This design was run with modified .lib files in place of the original ASAP7 PDK's. Gate delays, capacitances and power were changed (see the excerpt below), so these are not the results of the original ASAP7. The PDK's .lef, .gds and wire RC files are unchanged.

==> config.mk <==
export PLATFORM = asap7
export DESIGN_NAME = prio_encoder_rr_flat
export DESIGN_NICKNAME = d
export VERILOG_FILES = /design/src/rtl/prio_encoder_rr_if.sv /design/src/rtl/prio_encoder_rr.sv /design/src/flat_wrapper.sv
export SDC_FILE = /design/constraint.sdc
export NUM_CORES = 1
export LEC_CHECK = 0
export ABC_AREA = 1
export ABC_CLOCK_PERIOD_IN_PS = 570
export BUFFER_PORTS_ARGS = -buffer_cell BUFx2_ASAP7_75t_R
export CORE_MARGIN = 1
export CORE_UTILIZATION = 55
export CORNER = WC
export CTS_BUF_LIST = BUFx8_ASAP7_75t_R
export CTS_CLUSTER_DIAMETER = 50
export DETAILED_ROUTE_END_ITERATION = 6
export MAX_ROUTING_LAYER = M5
export PLACE_DENSITY = 0.77
export SLEW_MARGIN = 0
export SYNTH_ARGS = -nofsm -noshare
export SYNTH_HDL_FRONTEND = slang
export SYNTH_SLANG_ARGS = --single-unit
export WC_NLDM_LIB_FILES = /design/modified/asap7sc7p5t_AO_RVT_SS_nldm_211120.lib /design/modified/asap7sc7p5t_INVBUF_RVT_SS_nldm_220122.lib /design/modified/asap7sc7p5t_OA_RVT_SS_nldm_211120.lib /design/modified/asap7sc7p5t_SIMPLE_RVT_SS_nldm_211120.lib /design/modified/asap7sc7p5t_SEQ_RVT_SS_nldm_220123.lib
==> constraint.sdc <==
# times in ps, capacitances in fF
create_clock -name clk -period 570 [get_ports clk]
set_clock_uncertainty 5 [all_clocks]
set_input_delay 85.5 -clock clk [delete_from_list [all_inputs] [get_ports clk]]
set_output_delay 85.5 -clock clk [all_outputs]
set_load 2 [all_outputs]
==> src/rtl/prio_encoder_rr_if.sv <==
// Request/result bundle for the registered round-robin priority encoder.
// master drives requests and out_ready; slave returns the held result.
interface prio_encoder_rr_if #(
   parameter int N = 8
);
   localparam int W = $clog2(N);

   logic         enable;
   logic         mode;
   logic [N-1:0] d_in;
   logic         out_ready;
   logic [W-1:0] y_out;
   logic [N-1:0] onehot_out;
   logic         valid_out;
   logic         multi_out;

   modport master (
      output enable, mode, d_in, out_ready,
      input  y_out, onehot_out, valid_out, multi_out
   );

   modport slave (
      input  enable, mode, d_in, out_ready,
      output y_out, onehot_out, valid_out, multi_out
   );
endinterface

==> src/rtl/prio_encoder_rr.sv <==
// Registered N-to-log2(N) priority encoder with fixed or round-robin priority
// and a valid/ready hold register; no combinational input-to-output path.
//
// state | meaning
// IDLE  | no result held, valid_out=0, waiting for enable with a non-zero d_in
// HOLD  | result held stable until out_ready; may recapture on the same cycle
module prio_encoder_rr #(
   parameter int N = 8
) (
   input logic clk,
   input logic rst_n,
   prio_encoder_rr_if.slave bus
);
   localparam int W = $clog2(N);

   typedef enum logic {
      IDLE = 1'b0,
      HOLD = 1'b1
   } state_t;

   state_t       state_q;
   state_t       state_d;

   logic [W-1:0] ptr_q;
   logic [W-1:0] ptr_d;
   logic         mode_q;
   logic [W-1:0] y_q;
   logic [N-1:0] onehot_q;
   logic         multi_q;

   logic         cap;
   logic         accept;
   logic         load;
   logic [W-1:0] ptr_search;
   logic [W-1:0] win;
   logic [W-1:0] idx;
   logic         found;
   logic [W:0]   pop_cnt;
   logic         multi_d;
   logic [N-1:0] win_onehot;

   assign cap    = bus.enable & (|bus.d_in);
   assign accept = (state_q == HOLD) & bus.out_ready;
   assign load   = cap & ((state_q == IDLE) | accept);

   // The served request drops to lowest priority only if it was granted in RR mode.
   always_comb begin
      ptr_d = ptr_q;
      if (accept && mode_q) begin
         ptr_d = y_q - W'(1);
      end
   end

   // New captures on a handshake cycle already see the rotated pointer.
   assign ptr_search = bus.mode ? ptr_d : W'(N - 1);

   always_comb begin
      win   = '0;
      idx   = '0;
      found = 1'b0;
      for (int k = 0; k < N; k++) begin
         idx = ptr_search - W'(k);
         if (!found && bus.d_in[idx]) begin
            win   = idx;
            found = 1'b1;
         end
      end
   end

   always_comb begin
      pop_cnt = '0;
      for (int i = 0; i < N; i++) begin
         pop_cnt = pop_cnt + {{W{1'b0}}, bus.d_in[i]};
      end
   end

   assign multi_d    = (pop_cnt > (W + 1)'(1));
   assign win_onehot = {{(N - 1){1'b0}}, 1'b1} << win;

   // FSM: state register
   always_ff @(posedge clk) begin
      if (!rst_n) begin
         state_q <= IDLE;
      end else begin
         state_q <= state_d;
      end
   end

   // FSM: next-state logic
   always_comb begin
      state_d = state_q;
      case (state_q)
         IDLE: begin
            if (cap) begin
               state_d = HOLD;
            end
         end
         HOLD: begin
            if (bus.out_ready && !cap) begin
               state_d = IDLE;
            end
         end
         default: state_d = IDLE;
      endcase
   end

   // FSM: outputs, all taken from registers
   always_comb begin
      bus.valid_out  = (state_q == HOLD);
      bus.y_out      = y_q;
      bus.onehot_out = onehot_q;
      bus.multi_out  = multi_q;
   end

   always_ff @(posedge clk) begin
      if (!rst_n) begin
         ptr_q    <= W'(N - 1);
         mode_q   <= 1'b0;
         y_q      <= '0;
         onehot_q <= '0;
         multi_q  <= 1'b0;
      end else begin
         ptr_q <= ptr_d;
         if (load) begin
            y_q      <= win;
            onehot_q <= win_onehot;
            multi_q  <= multi_d;
            mode_q   <= bus.mode;
         end
      end
   end
endmodule

==> src/flat_wrapper.sv <==
// flat-port wrapper written by rule: the top's interface ports become plain ports
module prio_encoder_rr_flat 
#(
   parameter int N = 8
)
  (clk, rst_n, bus_enable, bus_mode, bus_d_in, bus_out_ready, bus_y_out, bus_onehot_out, bus_valid_out, bus_multi_out);
  prio_encoder_rr_if #(.N(N)) bus_i ();
  input logic clk;
  input logic rst_n;
  input wire logic [$bits(bus_i.enable)-1:0] bus_enable;
  input wire logic [$bits(bus_i.mode)-1:0] bus_mode;
  input wire logic [$bits(bus_i.d_in)-1:0] bus_d_in;
  input wire logic [$bits(bus_i.out_ready)-1:0] bus_out_ready;
  output wire logic [$bits(bus_i.y_out)-1:0] bus_y_out;
  output wire logic [$bits(bus_i.onehot_out)-1:0] bus_onehot_out;
  output wire logic [$bits(bus_i.valid_out)-1:0] bus_valid_out;
  output wire logic [$bits(bus_i.multi_out)-1:0] bus_multi_out;
  assign bus_i.enable = bus_enable;
  assign bus_i.mode = bus_mode;
  assign bus_i.d_in = bus_d_in;
  assign bus_i.out_ready = bus_out_ready;
  assign bus_y_out = bus_i.y_out;
  assign bus_onehot_out = bus_i.onehot_out;
  assign bus_valid_out = bus_i.valid_out;
  assign bus_multi_out = bus_i.multi_out;
  prio_encoder_rr #(.N(N)) u_core (.clk(clk), .rst_n(rst_n), .bus(bus_i));
endmodule
==> asap7_excerpts/config.mk <==
# Some lines of asap7/config.mk
# A value set with ?= is a default, which the design's own settings replace.
export DONT_USE_CELLS          = *x1p*_ASAP7* *xp*_ASAP7*
export DONT_USE_CELLS          += SDF* ICG*
export IO_PLACER_H             ?= M4
export IO_PLACER_V             ?= M5
export MIN_ROUTING_LAYER       ?= M2
export MIN_CLK_ROUTING_LAYER   ?= M4
export MAX_ROUTING_LAYER       ?= M7
==> asap7_excerpts/tech.lef <==
# Some lines of asap7/lef/asap7_tech_1x_201209.lef
LAYER M1
  TYPE ROUTING ;
  DIRECTION VERTICAL ;
  PITCH 0.036 ;
  WIDTH 0.018 ;
END M1
LAYER M2
  TYPE ROUTING ;
  DIRECTION HORIZONTAL ;
  WIDTH 0.018 ;
  PITCH 0.045 0.036 ;
END M2
LAYER M3
  TYPE ROUTING ;
  DIRECTION VERTICAL ;
  PITCH 0.036 ;
  WIDTH 0.018 ;
END M3
LAYER M4
  TYPE ROUTING ;
  DIRECTION HORIZONTAL ;
  PITCH 0.048 ;
  WIDTH 0.024 ;
END M4
LAYER M5
  TYPE ROUTING ;
  DIRECTION VERTICAL ;
  PITCH 0.048 ;
  WIDTH 0.024 ;
END M5
LAYER M6
  TYPE ROUTING ;
  DIRECTION HORIZONTAL ;
  PITCH 0.064 ;
  WIDTH 0.032 ;
END M6
LAYER M7
  TYPE ROUTING ;
  DIRECTION VERTICAL ;
  PITCH 0.064 ;
  WIDTH 0.032 ;
  TYPE ROUTING ;
  DIRECTION VERTICAL ;
END M7
# Some lines of asap7/lef/asap7sc7p5t_28_R_1x_220121a.lef
SITE asap7sc7p5t
  CLASS CORE ;
  SIZE 0.054 BY 0.270 ;
END asap7sc7p5t
==> asap7_excerpts/setRC.tcl <==
# Some lines of asap7/setRC.tcl
# Resistance in kohm and capacitance in fF, per um of wire. Final timing uses extracted values instead.
set_layer_rc -layer M2 -resistance 4.62311E-02 -capacitance 1.84542E-01
set_layer_rc -layer M3 -resistance 3.63251E-02 -capacitance 1.53955E-01
set_layer_rc -layer M4 -resistance 2.03083E-02 -capacitance 1.89434E-01
set_layer_rc -layer M5 -resistance 1.93005E-02 -capacitance 1.71593E-01
set_layer_rc -layer M6 -resistance 1.18619E-02 -capacitance 1.76146E-01
set_layer_rc -layer M7 -resistance 1.25311E-02 -capacitance 1.47030E-01
set_wire_rc -signal -resistance 3.23151E-02 -capacitance 1.73323E-01
set_wire_rc -clock -resistance 5.13971E-02 -capacitance 1.44549E-01
==> asap7_excerpts/modified/cells.lib <==
/* modified .lib (not the original values) */
/* Excerpt of the modified library that the flow read. It holds, for a selection of cell families,
   the type with the most instances after synthesis of run 1. Some cells of the worst setup path
   after synthesis of run 1 are included. Some of that path's arcs have their delay table, with only
   the index points near the path's slews and loads. Of an arc's conditions, only those that set its
   delay on the path are kept. The other tables are samples, cut to their first index points. All
   files have the units and conditions of the first. Other cells, attributes and tables are omitted.
   */
/* /design/modified/asap7sc7p5t_AO_RVT_SS_nldm_211120.lib (modified) */
library (asap7sc7p5t_AO_RVT_SS_nldm_211120) {
  delay_model : table_lookup;
  capacitive_load_unit (1,ff);
  leakage_power_unit : "1pW";
  time_unit : "1ps";
  voltage_unit : "1V";
  nom_voltage : 0.63;
  lu_table_template (delay_template_7x7_x1) {
    variable_1 : input_net_transition;
    variable_2 : total_output_net_capacitance;
  }
  power_lut_template (power_template_7x7_x1) {
    variable_1 : input_transition_time;
    variable_2 : total_output_net_capacitance;
  }
  cell (AOI21x1_ASAP7_75t_R) {
    area : 0.11664;
    leakage_power () {
      value : 1736.42;
    }
    pin (Y) {
      direction : output;
      function : "(!A1 * !B) + (!A2 * !B)";
      timing () {
        related_pin : "A1";
        timing_sense : negative_unate;
        timing_type : combinational;
        cell_fall (delay_template_7x7_x1) {
          index_1 ("10, 20, 40, 80");
          index_2 ("1.44, 2.88, 5.76");
          values ( \
            "16.2207, 22.808, 35.5766", \
            "19.6743, 26.0309, 39.0395", \
            "25.8594, 33.2549, 46.2031", \
            "34.3827, 44.3616, 60.2023" \
          );
        }
      }
      internal_power () {
        related_pin : "B";
        when : "(!A1 * !A2)";
        rise_power (power_template_7x7_x1) {
          index_1 ("5, 10");
          index_2 ("0.36, 0.72, 1.44");
          values ( \
            "0.13243, 0.134052, 0.135629", \
            "0.130148, 0.131008, 0.13324" \
          );
        }
      }
    }
    pin (A1) {
      direction : input;
      capacitance : 0.741204;
    }
    pin (A2) {
      direction : input;
      capacitance : 0.637453;
    }
    pin (B) {
      direction : input;
      capacitance : 0.767772;
    }
  }
}
/* /design/modified/asap7sc7p5t_INVBUF_RVT_SS_nldm_220122.lib (modified) */
library (asap7sc7p5t_INVBUF_RVT_SS_nldm_211120) {
  lu_table_template (delay_template_7x7_x1) {
    variable_1 : input_net_transition;
    variable_2 : total_output_net_capacitance;
  }
  cell (BUFx2_ASAP7_75t_R) {
    area : 0.0729;
    leakage_power () {
      value : 1433.28;
    }
    pin (Y) {
      direction : output;
      function : "A";
    }
    pin (A) {
      direction : input;
      capacitance : 0.42546;
    }
  }
  cell (BUFx6f_ASAP7_75t_R) {
    area : 0.1458;
    pin (Y) {
      direction : output;
      function : "A";
      timing () {
        related_pin : "A";
        timing_sense : positive_unate;
        timing_type : combinational;
        cell_rise (delay_template_7x7_x1) {
          index_1 ("40, 80");
          index_2 ("5.76, 11.52");
          values ( \
            "25.8522, 30.6516", \
            "32.5819, 37.4494" \
          );
        }
      }
    }
    pin (A) {
      direction : input;
      capacitance : 0.940162;
    }
  }
  cell (INVx1_ASAP7_75t_R) {
    area : 0.04374;
    leakage_power () {
      value : 339.436;
    }
    pin (Y) {
      direction : output;
      function : "!A";
      timing () {
        related_pin : "A";
        timing_sense : negative_unate;
        timing_type : combinational;
        cell_fall (delay_template_7x7_x1) {
          index_1 ("20, 40");
          index_2 ("0.72, 1.44, 2.88");
          values ( \
            "9.59134, 12.4295, 17.4663", \
            "12.9333, 16.9441, 22.9854" \
          );
        }
      }
    }
    pin (A) {
      direction : input;
      capacitance : 0.416712;
    }
  }
}
/* /design/modified/asap7sc7p5t_OA_RVT_SS_nldm_211120.lib (modified) */
library (asap7sc7p5t_OA_RVT_SS_nldm_211120) {
  lu_table_template (delay_template_7x7_x1) {
    variable_1 : input_net_transition;
    variable_2 : total_output_net_capacitance;
  }
  cell (OAI21x1_ASAP7_75t_R) {
    area : 0.11664;
    leakage_power () {
      value : 916.421;
    }
    pin (Y) {
      direction : output;
      function : "(!A1 * !A2) + (!B)";
      timing () {
        related_pin : "A2";
        timing_sense : negative_unate;
        timing_type : combinational;
        cell_rise (delay_template_7x7_x1) {
          index_1 ("10, 20, 40");
          index_2 ("0.72, 1.44, 2.88");
          values ( \
            "14.736, 18.896, 27.1772", \
            "17.0217, 21.2023, 29.4474", \
            "20.7144, 25.4422, 34.0852" \
          );
        }
      }
    }
    pin (A1) {
      direction : input;
      capacitance : 0.853439;
    }
    pin (A2) {
      direction : input;
      capacitance : 0.725725;
    }
    pin (B) {
      direction : input;
      capacitance : 0.969075;
    }
  }
}
/* /design/modified/asap7sc7p5t_SIMPLE_RVT_SS_nldm_211120.lib (modified) */
library (asap7sc7p5t_SIMPLE_RVT_SS_nldm_211120) {
  lu_table_template (delay_template_7x7_x1) {
    variable_1 : input_net_transition;
    variable_2 : total_output_net_capacitance;
  }
  power_lut_template (power_template_7x7_x1) {
    variable_1 : input_transition_time;
    variable_2 : total_output_net_capacitance;
  }
  cell (AND3x1_ASAP7_75t_R) {
    area : 0.08748;
    leakage_power () {
      value : 1462.57;
    }
    pin (Y) {
      direction : output;
      function : "(A * B * C)";
    }
    pin (A) {
      direction : input;
      capacitance : 0.466368;
    }
    pin (B) {
      direction : input;
      capacitance : 0.434463;
    }
    pin (C) {
      direction : input;
      capacitance : 0.433792;
    }
  }
  cell (AND4x2_ASAP7_75t_R) {
    area : 0.11664;
    pin (Y) {
      direction : output;
      function : "(A * B * C * D)";
      timing () {
        related_pin : "A";
        timing_sense : positive_unate;
        timing_type : combinational;
        cell_rise (delay_template_7x7_x1) {
          index_1 ("5, 10, 20");
          index_2 ("1.44, 2.88");
          values ( \
            "36.5332, 42.2187", \
            "37.3412, 43.0009", \
            "39.1305, 44.7653" \
          );
        }
      }
    }
    pin (A) {
      direction : input;
      capacitance : 0.46913;
    }
    pin (B) {
      direction : input;
      capacitance : 0.433623;
    }
    pin (C) {
      direction : input;
      capacitance : 0.430539;
    }
    pin (D) {
      direction : input;
      capacitance : 0.445561;
    }
  }
  cell (FAx1_ASAP7_75t_R) {
    area : 0.20412;
    leakage_power () {
      value : 1264.59;
    }
    pin (CON) {
      direction : output;
      function : "(!A * !B) + (!A * !CI) + (!B * !CI)";
      timing () {
        related_pin : "A";
        timing_sense : negative_unate;
        timing_type : combinational;
        cell_rise (delay_template_7x7_x1) {
          index_1 ("5, 10, 20");
          index_2 ("0.72, 1.44, 2.88");
          values ( \
            "17.7047, 23.3686, 34.6013", \
            "18.7389, 24.4201, 35.6797", \
            "20.5657, 26.2671, 37.5161" \
          );
        }
      }
    }
    pin (SN) {
      direction : output;
      function : "(A * B * !CI) + (A * !B * CI) + (!A * B * CI) + (!A * !B * !CI)";
    }
    pin (A) {
      direction : input;
      capacitance : 1.58053;
    }
    pin (B) {
      direction : input;
      capacitance : 1.72938;
    }
    pin (CI) {
      direction : input;
      capacitance : 1.31233;
    }
  }
  cell (NAND2x1_ASAP7_75t_R) {
    area : 0.08748;
    leakage_power () {
      value : 520.149;
    }
    pin (Y) {
      direction : output;
      function : "(!A) + (!B)";
    }
    pin (A) {
      direction : input;
      capacitance : 0.91565;
    }
    pin (B) {
      direction : input;
      capacitance : 0.9152;
    }
  }
  cell (NAND2x2_ASAP7_75t_R) {
    area : 0.1458;
    pin (Y) {
      direction : output;
      function : "(!A) + (!B)";
      timing () {
        related_pin : "B";
        timing_sense : negative_unate;
        timing_type : combinational;
        cell_rise (delay_template_7x7_x1) {
          index_1 ("20, 40");
          index_2 ("2.88, 5.76, 11.52");
          values ( \
            "20.4714, 29.2071, 46.2156", \
            "26.9155, 35.9312, 52.8436" \
          );
        }
      }
    }
    pin (A) {
      direction : input;
      capacitance : 1.77331;
    }
    pin (B) {
      direction : input;
      capacitance : 1.89184;
    }
  }
  cell (NOR2x1_ASAP7_75t_R) {
    area : 0.08748;
    leakage_power () {
      value : 784.467;
    }
    pin (Y) {
      direction : output;
      function : "(!A * !B)";
      timing () {
        related_pin : "A";
        timing_sense : negative_unate;
        timing_type : combinational;
        cell_rise (delay_template_7x7_x1) {
          index_1 ("20, 40, 80");
          index_2 ("0.72, 1.44, 2.88");
          values ( \
            "17.114, 21.5033, 30.1455", \
            "20.735, 25.9549, 35.0347", \
            "24.9763, 31.5998, 42.4639" \
          );
        }
      }
      internal_power () {
        related_pin : "B";
        rise_power (power_template_7x7_x1) {
          index_1 ("5, 10, 20");
          index_2 ("0.72, 1.44");
          values ( \
            "0.177272, 0.179852", \
            "0.172519, 0.175614", \
            "0.168685, 0.171203" \
          );
        }
      }
    }
    pin (A) {
      direction : input;
      capacitance : 0.73336;
    }
    pin (B) {
      direction : input;
      capacitance : 0.74541;
    }
  }
  cell (OR4x1_ASAP7_75t_R) {
    area : 0.10206;
    leakage_power () {
      value : 847.019;
    }
    pin (Y) {
      direction : output;
      function : "(A) + (B) + (C) + (D)";
      timing () {
        related_pin : "A";
        timing_sense : positive_unate;
        timing_type : combinational;
        cell_rise (delay_template_7x7_x1) {
          index_1 ("5, 10, 20");
          index_2 ("0.72, 1.44, 2.88");
          values ( \
            "13.1466, 16.4745, 22.85", \
            "14.4246, 17.7531, 24.1634", \
            "16.8358, 20.1713, 26.5075" \
          );
        }
      }
    }
    pin (A) {
      direction : input;
      capacitance : 0.493049;
    }
    pin (B) {
      direction : input;
      capacitance : 0.453793;
    }
    pin (C) {
      direction : input;
      capacitance : 0.450209;
    }
    pin (D) {
      direction : input;
      capacitance : 0.467202;
    }
  }
  cell (XOR2x2_ASAP7_75t_R) {
    area : 0.16038;
    leakage_power () {
      value : 2731.97;
    }
    pin (Y) {
      direction : output;
      function : "(A * !B) + (!A * B)";
      timing () {
        related_pin : "A";
        timing_sense : negative_unate;
        timing_type : combinational;
        when : "B";
        cell_fall (delay_template_7x7_x1) {
          index_1 ("5, 10, 20");
          index_2 ("5.76, 11.52, 23.04");
          values ( \
            "32.2065, 41.2445, 58.9205", \
            "33.1364, 42.1721, 59.8445", \
            "35.0945, 44.1438, 61.7976" \
          );
        }
      }
    }
    pin (A) {
      direction : input;
      capacitance : 0.79642;
    }
    pin (B) {
      direction : input;
      capacitance : 0.847087;
    }
  }
}
/* /design/modified/asap7sc7p5t_SEQ_RVT_SS_nldm_220123.lib (modified) */
library (asap7sc7p5t_SEQ_RVT_SS_nldm_220123) {
  lu_table_template (delay_template_7x7) {
    variable_1 : input_net_transition;
    variable_2 : total_output_net_capacitance;
  }
  power_lut_template (passive_power_template_7x1) {
    variable_1 : input_transition_time;
  }
  cell (DFFHQNx1_ASAP7_75t_R) {
    area : 0.2916;
    leakage_power () {
      value : 2801.93;
    }
    pin (QN) {
      direction : output;
      function : "IQN";
      timing () {
        related_pin : "CLK";
        timing_sense : non_unate;
        timing_type : rising_edge;
        cell_rise (delay_template_7x7) {
          index_1 ("5, 10, 20");
          index_2 ("1.44, 2.88, 5.76");
          values ( \
            "68.1159, 79.2517, 98.0406", \
            "69.7195, 80.8605, 99.6462", \
            "72.9905, 84.1273, 102.92" \
          );
        }
      }
    }
    pin (CLK) {
      direction : input;
      capacitance : 0.326046;
      internal_power () {
        when : "(!D * !QN)";
        fall_power (passive_power_template_7x1) {
          index_1 ("5, 10, 20");
          values ( \
            "0.419711, 0.417755, 0.413945" \
          );
        }
      }
    }
    pin (D) {
      direction : input;
      capacitance : 0.38305;
    }
    ff (IQN,IQNN) {
      clocked_on : "CLK";
      next_state : "!D";
    }
  }
}
# results with the modified .lib
# Use of the excerpt's cells after synthesis of run 1
[synth_cells_by_type]
columns = ["cell", "count", "area_um2"]
rows = [
  ["NOR2x1", 40, 3.499],
  ["INVx1", 40, 1.750],
  ["AOI21x1", 27, 3.149],
  ["OAI21x1", 25, 2.916],
  ["NAND2x1", 22, 1.925],
  ["DFFHQNx1", 17, 4.957],
  ["OR4x1", 7, 0.714],
  ["AND3x1", 7, 0.612],
  ["XOR2x2", 6, 0.962],
  ["BUFx2", 4, 0.292],
  ["NAND2x2", 2, 0.292],
  ["FAx1", 1, 0.204],
  ["BUFx6f", 1, 0.146],
  ["AND4x2", 1, 0.117],
  ["other types (18)", 63, 7.290],
  ["all cells", 263, 28.825],
]

# Worst setup path after synthesis of run 1, arc by arc
# Ideal clock, no wire load.
[synth_launch]
path_type = "register -> register"
launch_clock_arrival_ps = 0.0
[synth_path_arcs]
columns = ["cell", "pins", "edge_in_out", "input_slew_ps", "output_load_fF", "cell_delay_ps"]
rows = [
  ["DFFHQNx1", "CLK to QN", "rise to rise", 0.0, 3.33, 80.6],
  ["NOR2x2", "A to Y", "rise to fall", 57.7, 3.63, 32.7],
  ["NAND2x2", "B to Y", "fall to rise", 33.3, 3.27, 26.0],
  ["NOR2x2", "B to Y", "rise to fall", 31.2, 1.45, 17.2],
  ["OAI21x1", "A2 to Y", "fall to rise", 15.6, 2.42, 25.8],
  ["BUFx6f", "A to Y", "rise to rise", 43.2, 8.02, 28.3],
  ["XOR2x2", "A to Y", "rise to fall", 18.3, 5.93, 35.0],
  ["OAI21x1", "B to Y", "fall to rise", 25.5, 1.65, 16.5],
  ["AOI21x1", "A1 to Y", "rise to fall", 33.1, 1.58, 24.4],
  ["NOR2x1", "A to Y", "fall to rise", 27.8, 1.40, 23.0],
  ["AND3x2", "A to Y", "rise to rise", 28.8, 2.53, 38.9],
  ["AND3x4", "A to Y", "rise to rise", 23.2, 3.14, 32.2],
  ["AND4x2", "A to Y", "rise to rise", 17.7, 2.10, 41.3],
  ["INVx1", "A to Y", "rise to fall", 23.7, 0.74, 10.3],
  ["AOI21x1", "A1 to Y", "fall to rise", 10.0, 3.79, 36.3],
  ["AOI21x1", "A1 to Y", "rise to fall", 66.7, 1.50, 31.9],
  ["NOR2x2", "B to Y", "fall to rise", 35.3, 0.38, 14.3],
]
[synth_path_end]
t_arrival_ps = 514.7
t_required_ps = 538.9
path_slack_ps = 24.2

# results with the modified .lib
==> flow_metrics.env, run 1 <==
export IMPL_status="finished, final reports clean"
export IMPL_drc=0
export IMPL_io_pins=26
export IMPL_rsz0062_at_grt="false"
export IMPL_hold_ws_ps=52.8
export IMPL_cts_sinks=17
export IMPL_routed_wl_um=533
export IMPL_clockRootBuffer="BUFx8"
export IMPL_cts_tree="done"
export IMPL_yosysTopAreaCellShare_pct=17.2
export IMPL_cts_resized=0
export IMPL_drv_cap=0
export IMPL_grt_pass1_vias=2096
export IMPL_cts_made_buffers=3
export IMPL_crit_type="register to register"
export IMPL_clk_latency_ps=42
export IMPL_drt_wirelength_per_cell_um=1.53
export IMPL_track_usage_pct=10.4
export IMPL_hp_class="input port to register"
export IMPL_worst_endpoint_required_ps=589
export IMPL_grtUsagem3_pct=18.3
export IMPL_relSlewSlack_pct=51.0
export IMPL_synthFlopType="DFFHQNx1"
export IMPL_syn_area_per_cell_um2=0.110
export IMPL_fin_area_um2=33.4
export IMPL_worstPathMaxFanout=9
export IMPL_worst_slack_ps=17.5
export IMPL_place_congestion=0.602
export IMPL_syn_nets=277
export IMPL_synth_largest_area_cell="DFFHQNx1"
export IMPL_vias=2183
export IMPL_clockBufferDepth=2
export IMPL_viasPerCell=6.26
export IMPL_cts_hold_repair_buffers=0
export IMPL_die_area_um2=85.4
export IMPL_synth_cell_types=32
export IMPL_seq_area_frac_synth_pct=17.2
export IMPL_slew_viol_final=0
export IMPL_finalSetupViolations=0
export IMPL_rows=26
export IMPL_synth_async_reset_ratio_pct=0
export IMPL_gr_max_usage_layer="M3"
export IMPL_first_iter_violations=6
export IMPL_clk_pin_slew_ps=13
export IMPL_hold_viol=0
export IMPL_ys_seq_elements=17
export IMPL_max_stage_delay_ps=76
export IMPL_cp_num_buf_inv=2
export IMPL_cp_start_kind="register"
export IMPL_pre_cts_ws_ps=-5.03
export IMPL_min_period_over_period_pct=96.9
export IMPL_m2_usage_pct=16.9
export IMPL_antenna_left=0
export IMPL_ys_top_cells_by_area="DFFHQNx1 17%, NOR2x1 12%, AOI21x1 11%"
export IMPL_endpoint_kind="register"
export IMPL_core_area_um2=50.4
export IMPL_grt_pass1_wl_um=900
export IMPL_synthCells=263
export IMPL_diodes=0
export IMPL_place_area_um2=32.6
export IMPL_yosys_top_cells_count="40 x INVx1, 40 x NOR2x1, 27 x AOI21x1"
export IMPL_vdd_drop_max_mv=1.10
export IMPL_layout_nets=312
export IMPL_die_w_um=9.24
export IMPL_htree_levels=1
export IMPL_start_util_pct=57.2
export IMPL_layout_min_cycle_time_ps=553
export IMPL_areaGrowthSynthToFinish_pct=15.7
export IMPL_arrival_ps=571
export IMPL_synthesis_area_um2=28.8
export IMPL_numPortBuffers=25
export IMPL_dr_pass1_iters=3
export IMPL_critPathTopFamily="simple AND/OR/NAND/NOR gates"
export IMPL_grtUsagem4_pct=1.81
export IMPL_drive_gt1_share_pct=29.6
export IMPL_p_leak_nw=290
export IMPL_powerDensity_nw_per_um2=2440
export IMPL_dieHeight_um=9.24
export IMPL_path_cells="NOR2x2 -> NAND2x2 -> NOR2x2 -> OAI21x1 -> BUFx6f -> XOR2x2 -> OAI21x1 -> AOI21x1 -> NOR2x1 -> AND3x2 -> AND3x4 -> AND4x2 -> INVx1 -> AOI21x1 -> AOI21x1 -> NOR2x2"
export IMPL_worst_pin_slew_ps=157
export IMPL_cp_slowest_cell="DFFHQNx1"
export IMPL_grt_start_max_net_pins=15
export IMPL_max_freq_ghz=1.81
export IMPL_yosysWarnings=1
export IMPL_overflow=0
export IMPL_post_dp_hpwl_um=456
-- layout by cell type (no fill, tap or decap), drive strengths merged, types with 2 or more instances in the layout --
cell    synthesis  routed
NOR3            2       2
BUF             8      41
XOR2            6       6
NAND2          24      24
AND2            5       5
OA21            6       6
NOR2           49      49
XNOR2           2       2
NAND3           4       4
INV            45      46
OR4             7       7
AND3           10      10
OAI21          25      25
AND4            7       7
DFFHQN         17      17
AOI21          27      27
OR2             3       3
OR3             3       3
AO21            8       8
-- cells by family (layout without fill, tap and decap cells) --
kind of cell | Yosys count | count (layout) | synth area share, %
AOI/OAI and AO/OA | 70 | 70 | 27.6
xor gates and xnor gates | 8 | 8 | 4.45
adders and majority gates | 1 | 1 | 0.708
buffers and inverters | 53 | 87 | 9.51
DFF | 17 | 17 | 17.2
and+or+nand+nor | 114 | 114 | 40.5
-- layer usage --
metal	wire length [um]	up-vias
M1	-	920
M2	209	1172
M3	287	77
M4	30	14
M5	6	0
M6	0	0
M7	0	-
-- where the power goes --
part	internal [W]	total (W)	switching [W]
registers	0.0000281	0.0000291	0.000000943
clock network	0.0000137	0.0000212	0.00000753
logic	0.0000121	0.0000310	0.0000187
total	0.0000539	0.0000813	0.0000272
-- per-stage QoR --
step           setup TNS, ps  total power, W  utilization [%]  instances
2_1_floorplan              0       0.0000534                -        263
3_3_place_gp               0       0.0000602             64.7        344
3_5_place_dp           -9.75       0.0000605             64.7        344
4_1_cts                    0       0.0000812             65.9        348
5_1_grt                    0       0.0000840             66.2        349
6_report                   0       0.0000813             66.2        349
-- flip-flops by register name, summed over array words and instances (netlist names) --
name and count:
u_core.mode_q 1, u_core.bus.valid_out 1, u_core.bus.onehot_out 8, u_core.bus.multi_out 1
u_core.ptr_q 3, u_core.bus.y_out 3
-- worst register-to-register path: cells and delay by family, from the launching register on --
family / cells / stage delay [ps]
buf+inv: 2 / 36
flops: 1 / 76
compound gates: 5 / 148
xor+xnor: 1 / 39
simple gates: 8 / 231
-- repair_timing --
action / in CTS / in global routing
setup buffers: 0 / 1
endpoints found under the setup margin: 0 / 6
endpoints found under the hold margin: 0 / 0
-- final cells by class --
cell class	count	area [um2]
Multi-Input combinational cell	193	21.1
Fill cell	322	17.1
Sequential cell	17	4.96
Timing Repair Buffer	38	3.13
Inverter	45	2.04
Tap cell	52	1.52
Clock buffer	3	0.525
Clock inverter	1	0.0583
-- final timing paths --
check	slack [ps]	to	startpoint	cells after the start
hold / removal	53	u_core.ptr_q[1]$_SDFF_PN1_	rst_n	2
setup / recovery	17	u_core.bus.onehot_out[7]$_SDFFE_PN0P_	u_core.mode_q$_SDFFE_PN0P_	16
hold reg to reg	70	u_core.bus.y_out[2]$_SDFFE_PN0P_	u_core.bus.y_out[2]$_SDFFE_PN0P_	1
setup reg to reg	17	u_core.bus.onehot_out[7]$_SDFFE_PN0P_	u_core.mode_q$_SDFFE_PN0P_	16
(Power assumes the default switching activity.)
==> run 2: changes to the inputs <==
--- a/config.mk
+++ b/config.mk
@@ -9,13 +9,13 @@
 export ABC_CLOCK_PERIOD_IN_PS = 570
 export BUFFER_PORTS_ARGS = -buffer_cell BUFx2_ASAP7_75t_R
 export CORE_MARGIN = 1
-export CORE_UTILIZATION = 55
+export CORE_UTILIZATION = 51
 export CORNER = WC
 export CTS_BUF_LIST = BUFx8_ASAP7_75t_R
 export CTS_CLUSTER_DIAMETER = 50
 export DETAILED_ROUTE_END_ITERATION = 6
 export MAX_ROUTING_LAYER = M5
-export PLACE_DENSITY = 0.77
+export PLACE_DENSITY = 0.73
 export SLEW_MARGIN = 0
 export SYNTH_ARGS = -nofsm -noshare
 export SYNTH_HDL_FRONTEND = slang
# results with the modified .lib
==> flow_metrics.env, run 2 (synthesis results as in run 1) <==
export IMPL_status="finished, final reports clean"
export IMPL_startpoint="u_core.mode_q$_SDFFE_PN0P_"
export IMPL_viasPerCell=6.13
export IMPL_core_area_um2=54.3
export IMPL_relSlewSlack_pct=52.2
export IMPL_timing_rr_end="u_core.bus.onehot_out[2]$_SDFFE_PN0P_"
export IMPL_track_usage_pct=9.55
export IMPL_numPortBuffers=25
export IMPL_endpoint_kind="register"
export IMPL_fin_tns_setup_ps=0
export IMPL_areaGrowthSynthToFinish_pct=15.8
export IMPL_io_pins=26
export IMPL_clockBufferDepth=2
export IMPL_clk_latency_ps=43
export IMPL_overflow=0
export IMPL_dieHeight_um=9.52
export IMPL_place_congestion=0.580
export IMPL_vdd_drop_max_mv=1.37
export IMPL_cp_slowest_cell="DFFHQNx1"
export IMPL_cp_start_kind="register"
export IMPL_p_leak_nw=289
export IMPL_rsz0062_at_grt="false"
export IMPL_hp_class="input port to register"
export IMPL_path_cells="NOR2x2 -> NAND2x2 -> NOR2x2 -> OAI21x1 -> BUFx6f -> NOR2x1 -> XNOR2x2 -> INVx1 -> AOI21x1 -> NOR2x1 -> AND3x2 -> INVx2 -> OR3x1 -> NAND2x1 -> NOR2x1 -> NOR2x2 -> AOI21x1 -> AOI21x1 -> NOR2x2"
export IMPL_finalSetupViolations=0
export IMPL_worstSetupEndpoint="u_core.bus.onehot_out[2]$_SDFFE_PN0P_"
export IMPL_vias=2145
export IMPL_antenna_left=0
export IMPL_route_m3_wl_um=266
export IMPL_critPathTopFamily="simple AND/OR/NAND/NOR gates"
export IMPL_diodes=0
export IMPL_die_w_um=9.52
export IMPL_routed_wl_m4_um=23
export IMPL_slew_viol_final=0
export IMPL_layout_min_cycle_time_ps=542
export IMPL_cts_made_buffers=3
export IMPL_switching_share_pct=33.6
export IMPL_m2_length_um=206
export IMPL_arrival_ps=572
export IMPL_place_area_um2=32.7
export IMPL_clk_pin_slew_ps=14
export IMPL_fin_area_um2=33.4
export IMPL_reg2reg_slack_ps=28
export IMPL_intPower_w=0.0000540
export IMPL_p_total_w=0.0000817
export IMPL_max_freq_ghz=1.84
export IMPL_worst_pin_slew_ps=153
export IMPL_post_dp_hpwl_um=436
export IMPL_drt_wirelength_per_cell_um=1.45
export IMPL_drc=0
export IMPL_p_comb_share_pct=37.9
export IMPL_power_frac_seq_pct=35.6
export IMPL_htree_levels=1
export IMPL_cts_resized=0
export IMPL_crit_type="register to register"
export IMPL_worst_endpoint_required_ps=599
export IMPL_dr_pass1_iters=2
export IMPL_path_common_cell="NOR2x2"
export IMPL_start_util_pct=53.1
export IMPL_grt_pass1_vias=2090
export IMPL_min_period_over_period_pct=95.1
export IMPL_reg2reg_from="u_core.mode_q$_SDFFE_PN0P_"
export IMPL_powerDensity_nw_per_um2=2450
export IMPL_ff2ff_path_depth=19
export IMPL_grt_start_max_net_pins=15
export IMPL_path_depth=19
export IMPL_clockRootBuffer="BUFx8"
export IMPL_first_iter_violations=32
export IMPL_drive_gt1_share_pct=29.4
export IMPL_hold_viol=0
export IMPL_grt_pass1_wl_um=871
export IMPL_die_area_um2=90.6
export IMPL_max_stage_delay_ps=77
export IMPL_cts_tree="done"
export IMPL_p_switching_w=0.0000274
export IMPL_cp_num_buf_inv=3
export IMPL_rows=27
export IMPL_cts_sinks=17
export IMPL_largest_reg_flops=8
export IMPL_worstPathMaxFanout=12
export IMPL_mostFrequentLayoutCells="40 x INVx1, 40 x NOR2x1, 27 x AOI21x1"
export IMPL_layout_nets=311
export IMPL_pwr_share_clk_pct=26.6
export IMPL_routed_wl_um=509
export IMPL_drv_cap=0
run 2: cell count changes in the layout (fill, tap and decap cells not counted):
cell and delta:
BUFx3 -2, BUFx6f +1
run 2: how the worst min path moves through the flow:
stage	startpoint	endpoint	slack, ps	cells past startpoint
after floorplan	u_core.bus.y_out[2]$_SDFFE_PN0P_	u_core.bus.y_out[2]$_SDFFE_PN0P_	66	1
after global placement	u_core.bus.y_out[2]$_SDFFE_PN0P_	u_core.bus.y_out[2]$_SDFFE_PN0P_	70	1
after detailed placement	u_core.bus.y_out[2]$_SDFFE_PN0P_	u_core.bus.y_out[2]$_SDFFE_PN0P_	69	1
after CTS	rst_n	u_core.ptr_q[1]$_SDFF_PN1_	51	2
after global routing	rst_n	u_core.ptr_q[1]$_SDFF_PN1_	51	2
final	rst_n	u_core.ptr_q[1]$_SDFF_PN1_	51	2
run 2: per-stage QoR:
| step | setup WS (ps) | cells | utilization [%] | hold WS [ps] |
|---|---|---|---|---|
| 2_1_floorplan | 24.2 | 263 | - | 66.1 |
| 3_3_place_gp | 9.26 | 345 | 60.1 | 69.8 |
| 3_5_place_dp | 4.35 | 345 | 60.1 | 68.5 |
| 4_1_cts | 21.6 | 349 | 61.2 | 50.5 |
| 5_1_grt | 4.54 | 350 | 61.5 | 51.1 |
| 6_report | 27.7 | 350 | 61.5 | 50.9 |
run 2: power groups by stage:
stage | Sequential (W) | Clock (W) | Combinational [W]
after floorplan | 0.0000297 | 0 | 0.0000238
after global placement | 0.0000296 | 0 | 0.0000303
after detailed placement | 0.0000297 | 0 | 0.0000305
after CTS | 0.0000291 | 0.0000220 | 0.0000306
after global routing | 0.0000291 | 0.0000225 | 0.0000327
final | 0.0000291 | 0.0000217 | 0.0000309
run 2: worst register-to-register path: stages (launching register included):
cell,delay [ps]
DFFHQNx1,77
NOR2x2,30
NAND2x2,23
NOR2x2,18
OAI21x1,16
BUFx6f,25
NOR2x1,19
XNOR2x2,39
INVx1,19
AOI21x1,20
NOR2x1,23
AND3x2,41
INVx2,9
OR3x1,29
NAND2x1,24
NOR2x1,26
NOR2x2,27
AOI21x1,24
AOI21x1,26
NOR2x2,16
run 2: final cells by class:
type                    instances  area, um2
multi-input cells             193       21.1
flip-flops and latches         17       4.96
clock buffers                   3      0.525
inverters                      45       2.04
well taps                      54       1.57
repair buffers                 37       3.11
fillers                       322       20.9
clock inverters                 1     0.0583
run 2: routing by layer:
| layer | up-vias | share of wire [%] | GRT usage [%] |
|---|---|---|---|
| M1 | 919 | - | - |
| M3 | 57 | 52 | 16.2 |
| M4 | 15 | 4.5 | 1.84 |
| M7 | - | 0 | - |
| M5 | 0 | 2.4 | 1.68 |
| M6 | 0 | 0 | - |
| M2 | 1154 | 40 | 15.5 |
run 2: timing repair:
action / 4_1_cts / 5_1_grt
hold buffers: 0 / 0
setup buffers: 0 / 1
setup endpoints to repair: 0 / 2
==> run 3: changes to the inputs <==
--- a/config.mk
+++ b/config.mk
@@ -16,6 +16,7 @@
 export DETAILED_ROUTE_END_ITERATION = 6
 export MAX_ROUTING_LAYER = M5
 export PLACE_DENSITY = 0.73
+export REMOVE_ABC_BUFFERS = 1
 export SLEW_MARGIN = 0
 export SYNTH_ARGS = -nofsm -noshare
 export SYNTH_HDL_FRONTEND = slang
# results with the modified .lib
==> flow_metrics.env, run 3 (synthesis results as in run 1) <==
export IMPL_clockRootBuffer="BUFx8"
export IMPL_vias=2108
export IMPL_grt_start_max_net_pins=15
export IMPL_crit_type="register to register"
export IMPL_mostFrequentLayoutCells="40 x INVx1, 40 x NOR2x1, 27 x AOI21x1"
export IMPL_timing_rr_end="u_core.bus.onehot_out[4]$_SDFFE_PN0P_"
export IMPL_slew_viol_final=0
export IMPL_die_w_um=9.52
export IMPL_clockBufferDepth=2
export IMPL_rsz0062_at_grt="false"
export IMPL_drive_gt1_share_pct=30.3
export IMPL_placed_cells=349
export IMPL_core_area_um2=54.3
export IMPL_grt_pass1_vias=2081
export IMPL_htree_levels=1
export IMPL_antenna_left=0
export IMPL_p_total_w=0.0000816
export IMPL_fin_tns_setup_ps=0
export IMPL_die_area_um2=90.6
export IMPL_hold_viol=0
export IMPL_drc=0
export IMPL_viasPerCell=5.95
export IMPL_rows=27
export IMPL_worstPathMaxFanout=10
export IMPL_nFillCells=316
export IMPL_cts_hold_repair_buffers=0
export IMPL_worst_endpoint_required_ps=586
export IMPL_layout_min_cycle_time_ps=546
export IMPL_highest_layer="M5"
export IMPL_relSlewSlack_pct=51.8
export IMPL_worstHoldStart="rst_n"
export IMPL_first_iter_violations=23
export IMPL_endpoint_kind="register"
export IMPL_finalSetupViolations=0
export IMPL_dr_pass1_iters=2
export IMPL_cts_sinks=17
export IMPL_place_congestion=0.562
export IMPL_post_dp_hpwl_um=438
export IMPL_ff2ff_path_depth=16
export IMPL_fin_area_um2=33.7
export IMPL_track_usage_pct=9.43
export IMPL_m2_length_um=205
export IMPL_cp_start_kind="register"
export IMPL_numPortBuffers=25
export IMPL_vdd_drop_max_mv=0.759
export IMPL_routed_wl_m4_um=29
export IMPL_max_freq_ghz=1.83
export IMPL_drt_wirelength_per_cell_um=1.41
export IMPL_cts_made_buffers=3
export IMPL_diodes=0
export IMPL_areaGrowthSynthToFinish_pct=16.8
export IMPL_min_path_cells=2
export IMPL_hp_class="input port to register"
export IMPL_multi_input_area_um2=21.1
export IMPL_dieHeight_um=9.52
export IMPL_place_area_um2=33.0
export IMPL_reg2reg_from="u_core.mode_q$_SDFFE_PN0P_"
export IMPL_whs_endpoint="u_core.ptr_q[1]$_SDFF_PN1_"
export IMPL_drv_cap=0
export IMPL_status="finished, final reports clean"
export IMPL_start_util_pct=53.1
export IMPL_powerDensity_nw_per_um2=2420
export IMPL_arrival_ps=562
export IMPL_largest_reg_flops=8
export IMPL_cts_tree="done"
export IMPL_clk_latency_ps=43
export IMPL_register_area_um2=4.96
export IMPL_reg2reg_slack_ps=24
export IMPL_overflow=0
export IMPL_p_leak_nw=295
export IMPL_grt_pass1_wl_um=857
export IMPL_route_m3_wl_um=255
export IMPL_min_period_over_period_pct=95.8
export IMPL_worst_pin_slew_ps=154
export IMPL_clk_pin_slew_ps=13
export IMPL_layout_nets=315
export IMPL_io_pins=26
export IMPL_final_cells=354
export IMPL_routed_wl_um=500
-- run 3: changes by cell type in the layout (fill, tap and decap cells not counted), sizes merged --
cell	before	now
BUF	40	44
-- run 3: worst max-delay path by stage --
stage | endpoint | startpoint
floorplan | u_core.bus.onehot_out[6]$_SDFFE_PN0P_ | u_core.bus.valid_out$_SDFF_PN0_
global placement | u_core.bus.onehot_out[5]$_SDFFE_PN0P_ | bus_out_ready
detailed placement | u_core.bus.onehot_out[4]$_SDFFE_PN0P_ | bus_out_ready
CTS | u_core.bus.onehot_out[4]$_SDFFE_PN0P_ | u_core.bus.valid_out$_SDFF_PN0_
global route | u_core.bus.onehot_out[5]$_SDFFE_PN0P_ | u_core.mode_q$_SDFFE_PN0P_
finish | u_core.bus.onehot_out[4]$_SDFFE_PN0P_ | u_core.mode_q$_SDFFE_PN0P_
-- run 3: layer usage --
metal	up-vias	track usage, %
M1	927	-
M2	1101	16.0
M3	70	15.9
M4	10	1.84
M5	0	1.06
M6	0	-
M7	-	-
-- run 3: where the power goes --
part / switching [W] / total, W / internal (W)
clock network: 0.00000764 / 0.0000213 / 0.0000137
registers: 0.00000101 / 0.0000291 / 0.0000281
logic: 0.0000184 / 0.0000311 / 0.0000124
-- run 3: what timing repair did --
item | CTS | global route
endpoints found under the setup margin | 0 | 4
resized for setup | 0 | 0
setup buffers | 0 | 1
endpoints found under the hold margin | 0 | 0
-- run 3: stage by stage --
stage               setup slack [ps]  hold WS (ps)  util, %
finish                          24.2          50.7     62.0
global placement               0.346          70.2     60.7
detailed placement             -5.79          69.4     60.7
floorplan                      -14.5          66.2        -
CTS                             8.01          50.4     61.7
global route                    3.15          51.1     62.0
-- run 3: cell type report --
type | instances | area share [%]
Sequential cell | 17 | 14.7
Clock buffer | 3 | 1.56
Clock inverter | 1 | 0.173
Tap cell | 54 | 4.68
Multi-Input combinational cell | 193 | 62.7
Inverter | 45 | 6.06
Timing Repair Buffer | 41 | 10.1
-- run 3: worst max-delay path, stage by stage (launching register included) --
cell and delay, ps:
DFFHQNx1 77, BUFx3 28, OR4x1 43, AOI21x1 22, BUFx6f 26, XOR2x2 37
OAI21x1 18, AOI21x1 23, NOR2x1 25, AND3x2 41, AND3x4 34, AND4x2 43
INVx1 11, AOI21x1 26, BUFx3 30, NAND3x1 13, AOI21x1 18
